[src/rtl/preg_release_queue.sv]
// Retire-side return path of the physical-register freelist: buffers retiring
// Told tags in a circular queue and releases at most DRAIN_WIDTH per cycle.
module preg_release_queue #(
    parameter int RET_WIDTH   = 2,
    parameter int DRAIN_WIDTH = 2,
    parameter int PR_COUNT    = 64,
    parameter int DEPTH       = 2 * RET_WIDTH,
    localparam int PR_IDX_W   = $clog2(PR_COUNT),
    localparam int CNT_W      = $clog2(DEPTH + 1),
    localparam int PTR_W      = (DEPTH > 1) ? $clog2(DEPTH) : 1
) (
    input  logic                                clock,
    input  logic                                reset,
    input  logic [RET_WIDTH-1:0]                retire_valid,
    input  logic [RET_WIDTH-1:0][PR_IDX_W-1:0]  retire_told,
    output logic                                retire_stall,
    output logic [PR_COUNT-1:0]                 free_mask,
    output logic [CNT_W-1:0]                    count,
    output logic                                overflow_err
);

    logic [PR_IDX_W-1:0] mem_r [DEPTH];
    logic [PTR_W-1:0]    head_r;
    logic [PTR_W-1:0]    tail_r;
    logic [CNT_W-1:0]    count_r;
    logic [PR_COUNT-1:0] free_mask_r;
    logic                overflow_r;

    logic [PTR_W-1:0]    head_next_s;
    logic [PTR_W-1:0]    tail_next_s;
    logic [CNT_W-1:0]    space_s;
    logic [CNT_W-1:0]    acc_s;
    logic [CNT_W-1:0]    pop_s;
    logic                drop_s;
    logic [RET_WIDTH-1:0] lane_we_s;
    logic [PTR_W-1:0]    lane_addr_s [RET_WIDTH];
    logic [PR_COUNT-1:0] mask_next_s;

    // Explicit compare-and-wrap keeps non-power-of-2 depths correct.
    function automatic logic [PTR_W-1:0] ptr_inc(input logic [PTR_W-1:0] ptr);
        logic [PTR_W-1:0] nxt;
        if (ptr == PTR_W'(DEPTH - 1)) begin
            nxt = {PTR_W{1'b0}};
        end else begin
            nxt = ptr + PTR_W'(1);
        end
        return nxt;
    endfunction

    // Enqueue: compact valid non-zero lanes in lane order into the free space.
    always_comb begin
        lane_we_s   = {RET_WIDTH{1'b0}};
        acc_s       = {CNT_W{1'b0}};
        drop_s      = 1'b0;
        tail_next_s = tail_r;
        space_s     = CNT_W'(DEPTH) - count_r;
        for (int i = 0; i < RET_WIDTH; i++) begin
            lane_addr_s[i] = {PTR_W{1'b0}};
        end
        for (int i = 0; i < RET_WIDTH; i++) begin
            if (retire_valid[i] && (retire_told[i] != {PR_IDX_W{1'b0}})) begin
                if (acc_s < space_s) begin
                    lane_we_s[i]   = 1'b1;
                    lane_addr_s[i] = tail_next_s;
                    tail_next_s    = ptr_inc(tail_next_s);
                    acc_s          = acc_s + CNT_W'(1);
                end else begin
                    drop_s = 1'b1;
                end
            end else begin
                lane_we_s[i] = 1'b0;
            end
        end
    end

    // Drain: pop up to DRAIN_WIDTH entries resident at the start of the cycle.
    always_comb begin
        mask_next_s = {PR_COUNT{1'b0}};
        head_next_s = head_r;
        pop_s       = (count_r > CNT_W'(DRAIN_WIDTH)) ? CNT_W'(DRAIN_WIDTH) : count_r;
        for (int j = 0; j < DRAIN_WIDTH; j++) begin
            if (CNT_W'(j) < pop_s) begin
                mask_next_s[mem_r[head_next_s]] = 1'b1;
                head_next_s = ptr_inc(head_next_s);
            end else begin
                head_next_s = head_next_s;
            end
        end
    end

    // Tag storage; contents are don't-care outside the head..tail window.
    always_ff @(posedge clock) begin
        for (int i = 0; i < RET_WIDTH; i++) begin
            if (lane_we_s[i]) begin
                mem_r[lane_addr_s[i]] <= retire_told[i];
            end
        end
    end

    // Pointers, occupancy, release mask and sticky overflow flag.
    always_ff @(posedge clock or posedge reset) begin
        if (reset) begin
            head_r      <= {PTR_W{1'b0}};
            tail_r      <= {PTR_W{1'b0}};
            count_r     <= {CNT_W{1'b0}};
            free_mask_r <= {PR_COUNT{1'b0}};
            overflow_r  <= 1'b0;
        end else begin
            head_r      <= head_next_s;
            tail_r      <= tail_next_s;
            count_r     <= count_r + acc_s - pop_s;
            free_mask_r <= mask_next_s;
            if (drop_s) begin
                overflow_r <= 1'b1;
            end
        end
    end

    // Stall depends on registered occupancy only, never on retire_valid.
    assign retire_stall = (count_r > CNT_W'(DEPTH - RET_WIDTH));
    assign free_mask    = free_mask_r;
    assign count        = count_r;
    assign overflow_err = overflow_r;

endmodule
[config.mk]
export PLATFORM = ihp-sg13g2
export DESIGN_NAME = preg_release_queue
export DESIGN_NICKNAME = d
export VERILOG_FILES = /design/src/rtl/preg_release_queue.sv
export SDC_FILE = /design/constraint.sdc
export NUM_CORES = 1
export LEC_CHECK = 0
export ABC_AREA = 1
export BUFFER_PORTS_ARGS = -buffer_cell sg13g2_buf_2
export CAP_MARGIN = 10
export CORE_MARGIN = 30
export CORE_UTILIZATION = 57
export CTS_BUF_LIST = sg13g2_buf_4 sg13g2_buf_8 sg13g2_buf_16
export DETAILED_ROUTE_END_ITERATION = 6
export PLACE_DENSITY = 0.89
export SYNTH_ARGS = -nofsm -noshare
export SYNTH_HDL_FRONTEND = slang
export SYNTH_SLANG_ARGS = --single-unit
[constraint.sdc]
create_clock -name clock -period 2.17 [get_ports clock]
set_input_delay 0.1085 -clock clock [delete_from_list [all_inputs] [get_ports clock]]
set_output_delay 0.1085 -clock clock [all_outputs]
set_load 0.02 [all_outputs]
==> reports/qor.txt, run 1 <==
Max Cap Viol -> 0
Setup-failing EPs final -> 0
CTS tree -> done
pwr/cell area -> 777 nW/um^2
VDD IR max -> 0.0208 V
status -> finished, violations left
Final nets -> 818
CP Class -> reg -> reg
R2R Path Start -> count[2]
Req. time, crit path -> 2510 ps
Syn Inst Count -> 647
Crit Path Max Fanout -> 8
Detailed Route WL -> 22.2 mm
vias per cell -> 6.50
CP most frequent cell -> nand2_1
Clk Latency, worst-skew pair -> 460 ps
CP Launch Type -> flop
FF-to-FF setup slack -> 110 ps
Critical Path Slowest Stage Cell -> dlygate4sd3_1
initial antenna violation count -> 0
setup_tns -> 0 ps
max-fanout violation count -> 1
drt drc -> 0
failing checks -> fanout limit
# Taps -> 0
RSZ-0062 raised after global routing -> false
postcts setup bufs -> 0
Die Y -> 187 um
Initial DRC Count -> 376
root buffer cell -> buf_4
Period minus WS final -> 2060 ps
drt first pass iters -> 4
worst-path cell chain -> inv_2 -> nor2_1 -> nand2_2 -> nor2b_1 -> nand2_1 -> nand3_1 -> nor2_2 -> a22oi_1 -> dlygate4sd3_1 -> nand2_1
Critical Path Max Stage Delay -> 430 ps
Final Hold Slack -> 266 ps
R2R Path End -> mem_r[3][2]
CTS H-Tree Depth -> 4
Area growth, synth to finish -> 21.7%
CP endpoint kind -> flop
Avg WL per Cell -> 27.8 um
total power -> 8730 uW
ant diodes -> 0
P_leak -> 0.370 uW
slew of the pin with the lowest slew margin -> 613 ps
clk slew on worst S/H paths -> 40 ps
library cells used by synthesis -> 29
GRT overflow -> 0
Vias -> 5200
Max clock buf depth -> 2
gpl congestion -> 0.543
Post-Layout Cell Count -> 800
Post-Place Cells -> 762
vias in the first global route -> 4727
largest net degree at the start of global routing -> 17
Sink Count -> 96
Final WS setup -> 111 ps
Final Max Slew Viols -> 0
HPWL Detailed -> 16.2 mm
post-CTS sizing -> 0
Yosys reg bits -> 96
first-pass GRT wire length -> 33.8 mm
CTS buffer count -> 17
final hold viol count -> 0
PortBufs -> 84
Rel. slew slack -> 0.756
Hold WC Path Type -> in -> reg
post-synthesis sequential area ratio -> 0.509
layout cell share with drive strength beyond 1 -> 0.193
Post-DRT Antenna Nets -> 0
f_max -> 486 MHz
period utilization -> 0.949
Syn. warnings -> 1
Chip Width -> 187 um
pre-CTS WS -> 377 ps
GRT Util Overall -> 0.0825
CP Data Arrival Time -> 2400 ps
synthesized cell area -> 9240 um^2
Crit. Startpoint -> count[2]
number of top-level pins -> 85
clock skew -> 6.66 ps
Initial Util -> 0.585
Critical Path Sink -> mem_r[3][2]
CORE AREA -> 15800 um^2
Reg2Reg Depth -> 10
row count -> 33
syn_area_per_cell -> 14.3 um^2
die area -> 35100 um^2
## critical path: cells and delay by family (launching register included)
kind | cells | cell delay, ps
buffers and inverters | 2 | 500
AOI/OAI and AO/OA | 1 | 120
DFF | 1 | 210
and+or+nand+nor | 7 | 1110
## state kept, by name, summed over array words and instances (netlist names)
name / cells
free_mask: 64
mem_r: 24
count: 3
head_r: 2
tail_r: 2
overflow_err: 1
## layout make-up
| type | count | area [um^2] |
|---|---|---|
| inverters | 36 | 207 |
| multi-input cells | 500 | 4160 |
| tie cells | 24 | 174 |
| repair buffers | 127 | 1260 |
| flip-flops and latches | 96 | 4700 |
| clock buffers | 17 | 740 |
| fillers | 691 | 4560 |
## cell usage after synthesis, drive strengths merged
| library cell | instances | area, um^2 |
|---|---|---|
| xnor2 | 4 | 58.1 |
| nand3 | 25 | 227 |
| nand4 | 7 | 76.2 |
| o21ai | 13 | 118 |
| dfrbpq | 96 | 4700 |
| xor2 | 1 | 14.5 |
| buf | 14 | 167 |
| a21oi | 15 | 147 |
| tiehi | 1 | 7.26 |
| nand2b | 21 | 207 |
| nor3 | 16 | 174 |
| nor2b | 6 | 58.1 |
| nand2 | 308 | 2290 |
| nor2 | 61 | 530 |
| inv | 36 | 207 |
| a22oi | 19 | 206 |
| nand3b | 2 | 25.4 |
| a21o | 2 | 25.4 |
## metal layers
metal / vias up / wire (um) / global-route usage
Metal1: 2405 / - / -
Metal2: 2436 / 11000 / 0.216
Metal3: 345 / 9190 / 0.122
Metal4: 14 / 1930 / 0.00197
Metal5: - / 95 / 0
## worst min path at each step
stage | startpoint | to | slack (ps) | cells after the start
2_1_floorplan | retire_told[6] | mem_r[0][0] | 240 | 2
6_report | retire_told[1] | mem_r[3][1] | 270 | 4
3_5_place_dp | overflow_err | overflow_err | 290 | 1
5_1_grt | retire_told[6] | mem_r[2][0] | 260 | 4
3_3_place_gp | overflow_err | overflow_err | 280 | 1
4_1_cts | retire_told[7] | mem_r[3][1] | 250 | 4
## where the power goes
group	internal (uW)	switching [uW]	total [uW]
sequential	3250	231	3480
combinational	1050	2550	3600
clock	1130	528	1650
total	5420	3310	8730
## logic make-up after synthesis
kind of cell / after synthesis / synth area share
xor gates and xnor gates: 5 / 0.00785
AOI/OAI and AO/OA: 49 / 0.0537
buffers and inverters: 50 / 0.0405
other: 1 / 0.000785
DFF: 96 / 0.509
and+or+nand+nor: 446 / 0.388
## through the flow
stage,instance area (um^2),utilization
4_1_cts,11200,0.711
2_1_floorplan,9410,-
5_1_grt,11200,0.711
3_3_place_gp,10200,0.643
3_5_place_dp,10200,0.643
6_report,11200,0.711
## timing repair
action	4_1_cts	5_1_grt
setup endpoints to repair	0	1
hold buffers	21	0
hold endpoints to repair	27	0
## cells in the final DEF, fill, tap and decap left out, drive strengths merged
master	n
a21o	2
a21oi	15
a22oi	19
buf	123
dfrbpq	96
dlygate4sd3	21
inv	36
nand2	308
nand2b	21
nand3	25
nand3b	2
nand4	7
nor2	61
nor2b	6
nor3	16
o21ai	13
tiehi	24
xnor2	4
xor2	1
(Power assumes the default switching activity.)
==> run 2, diff against run 1 <==
Settings changed: ABC_CLOCK_PERIOD_IN_PS set to 2170, CORE_MARGIN 30 to 20.
==> run 2 against run 1 <==
The flow still finishes with violations (fanout limit); routed wire length decreased by 8.1%; final area down 0.21%; critical path type unchanged; sequential cell count unchanged; power fell by 0.92%; critical endpoint unchanged; clock-buffer cell count stayed put; highest routed layer unchanged; cell count shrank 0.25%.
==> reports/qor.txt, run 2 (synthesis results as in run 1) <==
max-fanout violation count -> 1 (unchanged)
drt first pass iters -> 5 (+1)
final hold viol count -> 0 (unchanged)
Crit Path Max Fanout -> 8 (unchanged)
gpl congestion -> 0.541 (-0.41%)
VDD IR max -> 0.0197 V (-5.4%)
Area growth, synth to finish -> 21.4%
postcts setup bufs -> 0 (unchanged)
failing checks -> fanout limit
GRT overflow -> 0 (unchanged)
Final Hold Slack -> 46.0 ps (-220 ps)
Req. time, crit path -> 2500 ps (about the same)
HPWL Detailed -> 15.2 mm (-5.8%)
Chip Width -> 167 um (-11%)
CP most frequent cell -> nand2_1
Initial DRC Count -> 426 (+13%)
Period minus WS final -> 2020 ps (-40.6 ps)
Clk Latency, worst-skew pair -> 460 ps (about the same)
CTS buffer count -> 17 (unchanged)
Reg2Reg Depth -> 10 (unchanged)
Detailed Route WL -> 20.5 mm (-8.1%)
Final Max Slew Viols -> 0 (unchanged)
P_int -> 5420 uW (about the same)
Post-DRT Antenna Nets -> 0 (unchanged)
Vias -> 4984 (-4.2%)
number of top-level pins -> 85 (unchanged)
CORE AREA -> 15300 um^2 (-3.0%)
P_sw -> 3240 uW (-2.3%)
pwr/cell area -> 771 nW/um^2 (-0.71%)
total power -> 8650 uW (-0.92%)
setup_tns -> 0 ps (unchanged)
Initial Util -> 0.603 (+0.0183)
CP endpoint kind -> flop
Rel. slew slack -> 0.782 (+0.0268)
drt drc -> 0 (unchanged)
status -> finished, violations left
clk slew on worst S/H paths -> 40 ps (about the same)
row count -> 32 (-3.0%)
CP Class -> reg -> reg
CTS tree -> done
sequential power share -> 0.401 (+0.003)
die area -> 28000 um^2 (-20%)
root buffer cell -> buf_4
combinational power share -> 0.410 (-0.002)
Critical Path Max Stage Delay -> 410 ps (-20 ps)
commonest non-fill, non-tap cells in the layout -> 293 x nand2_1, 96 x dfrbpq_1, 84 x buf_2
initial antenna violation count -> 0 (unchanged)
P_leak -> 0.342 uW (-7.5%)
clock skew -> 16.0 ps (+9.37 ps)
CP Data Arrival Time -> 2350 ps (-50 ps)
Final nets -> 816 (-0.24%)
Setup-failing EPs final -> 0 (unchanged)
Max clock buf depth -> 2 (unchanged)
Critical Path Slowest Stage Cell -> dlygate4sd3_1
Max Cap Viol -> 0 (unchanged)
layout cell share with drive strength beyond 1 -> 0.193 (+0.000482)
Die Y -> 167 um (-11%)
clock network fraction of total power -> 0.189 (about the same)
first-pass GRT wire length -> 31.4 mm (-7.0%)
vias per cell -> 6.25 (-3.9%)
slew of the pin with the lowest slew margin -> 546 ps (-67.2 ps)
most common cell after layout, fill and taps aside -> nand2_1
Final WS setup -> 151 ps (+40.6 ps)
sw frac -> 0.374 (-0.00524)
max FFs per register -> 64 (unchanged)
# Taps -> 0 (unchanged)
Hold WC Path Type -> in -> async
largest net degree at the start of global routing -> 17 (unchanged)
PortBufs -> 84 (unchanged)
period utilization -> 0.930 (-0.0187)
GRT Util Overall -> 0.0975 (+0.0149)
post-CTS sizing -> 0 (unchanged)
CTS H-Tree Depth -> 4 (unchanged)
pre-CTS WS -> 388 ps (+11.6 ps)
CP Launch Type -> flop
f_max -> 495 MHz (+2.0%)
worst-path cell chain -> inv_2 -> nor2_1 -> nand2_2 -> nor2b_1 -> nand2_1 -> nand3_1 -> nor2_2 -> a22oi_1 -> dlygate4sd3_1 -> nand2_1
RSZ-0062 raised after global routing -> false
vias in the first global route -> 4629 (-2.1%)
Avg WL per Cell -> 25.6 um (-7.9%)
Sink Count -> 96 (unchanged)
ant diodes -> 0 (unchanged)
## run 2: cell types whose count changed in the layout (fill, tap and decap cells not counted)
cell / before / now
buf_1: 22 / 21
dlygate4sd3_1: 21 / 20
## run 2: critical path: cells and delay by family, from the launching register on
family | cells | cell delay, ps
flops | 1 | 210
compound gates | 1 | 100
buf+inv | 2 | 480
simple gates | 7 | 1080
## run 2: final cells by class
| class | instances | area (um^2) |
|---|---|---|
| flip-flops and latches | 96 | 4700 |
| multi-input cells | 500 | 4160 |
| fillers | 660 | 4110 |
| repair buffers | 125 | 1240 |
| clock buffers | 17 | 740 |
| inverters | 36 | 207 |
| tie cells | 24 | 174 |
## run 2: what timing repair did
item,4_1_cts,5_1_grt
hold buffers,20,0
hold endpoints to repair,27,0
endpoints found under the setup margin,0,0
## run 2: routing by layer
| layer | vias up | track usage | wire (um) |
|---|---|---|---|
| Metal5 | - | 0 | 12 |
| Metal4 | 4 | 0.00192 | 1450 |
| Metal3 | 280 | 0.139 | 8290 |
| Metal2 | 2293 | 0.264 | 10700 |
| Metal1 | 2407 | - | - |
## run 2: worst paths after layout
path | start | end | slack [ps]
max reg2reg | count[2] | mem_r[3][2] | 150
min reg2reg | mem_r[2][1] | mem_r[2][1] | 300
max | count[2] | mem_r[3][2] | 150
max in group asynchronous | reset | free_mask[20] | 1520
min in group clock | retire_told[1] | mem_r[2][1] | 270
min | reset | free_mask[22] | 50
## run 2: metrics by stage
| stage | util | instances | instance area, um^2 |
|---|---|---|---|
| after floorplan | - | 670 | 9410 |
| after global placement | 0.663 | 761 | 10200 |
| after detailed placement | 0.663 | 761 | 10200 |
| after CTS | 0.732 | 798 | 11200 |
| after global routing | 0.732 | 798 | 11200 |
| final | 0.732 | 798 | 11200 |
## run 2: power groups by stage
stage	registers, uW	logic, uW	clock network (uW)
2_1_floorplan	3610	2320	0
3_3_place_gp	3480	3260	0
3_5_place_dp	3490	3400	0
4_1_cts	3480	3480	1660
5_1_grt	3510	3860	1720
6_report	3470	3550	1640
==> run 3, diff against run 2 <==
Settings changed: ABC_AREA 1 to unset, SETUP_SLACK_MARGIN set to 0.3.
==> run 3 against run 2 <==
The flow still finishes with violations (fanout limit); via count shrank 7.7%; setup slack gained 210 ps; final area shrank 3.3%; maximum frequency grew 12%; die area shrank 0.86%; utilization shrank 2.1 points; critical path type unchanged; highest routed layer unchanged.
==> reports/qor.txt, run 3 <==
GRT Util Overall -> 0.0925 (-0.00501)
Final nets -> 692 (-15%)
Vias -> 4602 (-7.7%)
Setup-failing EPs final -> 0 (unchanged)
Req. time, crit path -> 2480 ps (-20 ps)
setup_tns -> 0 ps (unchanged)
post-synthesis simple-gate area fraction -> 0.185 (-0.203)
Core Util, Final -> 0.711 (-0.0212)
vias in the first global route -> 4178 (-9.7%)
number of top-level pins -> 85 (unchanged)
pwr/cell area -> 706 nW/um^2 (-8.5%)
first-pass GRT wire length -> 29.4 mm (-6.4%)
drt first pass iters -> 5 (unchanged)
Final Max Slew Viols -> 0 (unchanged)
Post-DRT Antenna Nets -> 0 (unchanged)
failing checks -> fanout limit
ant diodes -> 0 (unchanged)
fillcell total -> 636 (-3.6%)
total power -> 7660 uW (-11%)
Yosys reg bits -> 96 (unchanged)
initial antenna violation count -> 0 (unchanged)
Sink Count -> 96 (unchanged)
CTS H-Tree Depth -> 4 (unchanged)
max-fanout violation count -> 1 (unchanged)
Max Cap Viol -> 0 (unchanged)
area leader, netlist -> dfrbpq_1
PortBufs -> 84 (unchanged)
CP Class -> reg -> reg
Hold WC Path Type -> in -> reg
vias per cell -> 6.83 (+9.3%)
Hold Startpoint -> retire_valid[1]
HPWL Detailed -> 14.5 mm (-4.6%)
Clk Latency, worst-skew pair -> 460 ps (about the same)
Initial DRC Count -> 327 (-23%)
CTS tree -> done
GRT overflow -> 0 (unchanged)
max FFs per register -> 64 (unchanged)
commonest non-fill, non-tap cells in the layout -> 96 x nand2_1, 96 x dfrbpq_1, 88 x buf_2
largest family of logic cells by synthesized area -> simple AND/OR/NAND/NOR gates
syn_area_per_cell -> 17.0 um^2 (+19%)
row count -> 32 (unchanged)
CORE AREA -> 15300 um^2 (-0.38%)
R2R Path Start -> count[1]
drt drc -> 0 (unchanged)
Die Y -> 167 um (-0.43%)
root buffer cell -> buf_4
CTS buffer count -> 17 (unchanged)
slew of the pin with the lowest slew margin -> 442 ps (-104 ps)
Syn. warnings -> 1 (unchanged)
clk slew on worst S/H paths -> 40 ps (about the same)
Avg WL per Cell -> 28.8 um (+12%)
largest net degree at the start of global routing -> 17 (unchanged)
post-synthesis mux area share -> 0.0489 (+0.0489)
CP Launch Type -> flop
gpl congestion -> 0.583 (+7.8%)
Detailed Route WL -> 19.4 mm (-5.1%)
# Taps -> 0 (unchanged)
P_leak -> 0.367 uW (+7.3%)
RSZ-0062 raised after global routing -> false
post-synth top area share -> 0.515 (+0.00587)
Crit Path Max Fanout -> 8 (unchanged)
Rel. slew slack -> 0.824 (+0.0414)
Main synth FF type -> dfrbpq_1
status -> finished, violations left
Area growth, synth to finish -> 18.8%
CP endpoint kind -> flop
period utilization -> 0.833 (-0.0977)
final hold viol count -> 0 (unchanged)
Area contributors post-synth -> dfrbpq_1 51%, o21ai_1 8.6%, nand2_1 7.6%, buf_4 2.7%, a22oi_1 2.6%
Max clock buf depth -> 2 (unchanged)
library cells used by synthesis -> 35 (+21%)
die area -> 27800 um^2 (-0.86%)
synthesized cell area -> 9140 um^2 (-1.1%)
post-synthesis xor/xnor area fraction -> 0.00953 (+0.00168)
Period minus WS final -> 1810 ps (-212 ps)
CP Data Arrival Time -> 2120 ps (-230 ps)
layout cell share with drive strength beyond 1 -> 0.199 (+0.00583)
f_max -> 553 MHz (+12%)
Syn Inst Count -> 536 (-17%)
Crit. Startpoint -> count[1]
post-synthesis sequential area ratio -> 0.515 (+0.00587)
Initial Util -> 0.598 (-0.00460)
VDD IR max -> 0.0119 V (-39%)
Chip Width -> 167 um (-0.43%)
clock skew -> 5.38 ps (-10.6 ps)
synth cell count leaders -> 96 x dfrbpq_1, 96 x nand2_1, 87 x o21ai_1
Compound-Gate Fraction of Synth Area -> 0.157 (+0.103)
run 3: cell count changes after synthesis, moves of 7 or more:
cell | previous run | this run
nor2_2 | 24 | 0
nand2_1 | 293 | 96
nand2b_1 | 18 | 6
nand4_1 | 7 | 0
nor2_1 | 37 | 20
nand2_2 | 15 | 0
and2_1 | 0 | 13
buf_8 | 1 | 8
buf_4 | 6 | 17
mux2_1 | 0 | 12
buf_2 | 3 | 13
o21ai_1 | 13 | 87
a221oi_1 | 0 | 7
a21o_1 | 2 | 13
run 3: timing repair:
| action | CTS | global route |
|---|---|---|
| setup buffers | 3 | 17 |
| resized for setup | 0 | 5 |
| pin swaps | 1 | 5 |
| hold buffers | 13 | 0 |
| setup endpoints to repair | 8 | 68 |
| endpoints found under the hold margin | 29 | 0 |
run 3: final timing paths:
path / to / slack, ps / depth (start not counted)
worst min register to register: overflow_err / 300 / 2
worst max-delay path: free_mask[45] / 360 / 8
worst max register to register: free_mask[45] / 360 / 8
min in group asynchronous: free_mask[56] / 340 / 3
max in group asynchronous: free_mask[45] / 1090 / 6
worst min-delay path: count[0] / 40 / 5
run 3: layout make-up:
cell class / instances / area (um^2) / area share
tie cells: 24 / 174 / 0.0160
multi-input cells: 364 / 3670 / 0.338
flip-flops and latches: 96 / 4700 / 0.433
clock buffers: 17 / 740 / 0.0682
repair buffers: 143 / 1400 / 0.129
inverters: 30 / 165 / 0.0152
run 3: critical path: stages, from the launching register on:
cell and delay [ps]:
dfrbpq_1 270, or3_1 160, buf_1 160, buf_1 160, and3_1 160, o21ai_1 110
nand2_1 110, nand3_1 330, o21ai_1 190
run 3: kinds of logic after synthesis:
kind of cell,after synthesis
xor gates and xnor gates,6
AOI/OAI and AO/OA,143
muxes,18
DFF,96
and+or+nand+nor,197
other,1
buffers and inverters,75
run 3: where the power goes:
| part | total, uW | internal [uW] | switching [uW] |
|---|---|---|---|
| logic | 2700 | 1020 | 1680 |
| registers | 3320 | 3090 | 232 |
| clock network | 1640 | 1130 | 514 |
run 3: metal layers:
| metal | share of wire | GRT usage | wire length, um | vias to the layer above |
|---|---|---|---|---|
| Metal3 | 0.40 | 0.130 | 7840 | 291 |
| Metal4 | 0.077 | 0.00113 | 1490 | 2 |
| Metal5 | 0.00041 | 0 | 8 | - |
| Metal1 | - | - | - | 2159 |
| Metal2 | 0.52 | 0.253 | 10100 | 2150 |
run 3: per-stage QoR:
step | cells | cell area (um^2) | hold WS, ps | setup slack, ps
final | 674 | 10900 | 44.3 | 363
after global routing | 674 | 10900 | 40.5 | 285
after CTS | 657 | 10600 | 29.0 | 311
after detailed placement | 624 | 9650 | 291 | 293
after global placement | 624 | 9650 | 289 | 429
after floorplan | 559 | 9300 | 236 | 599
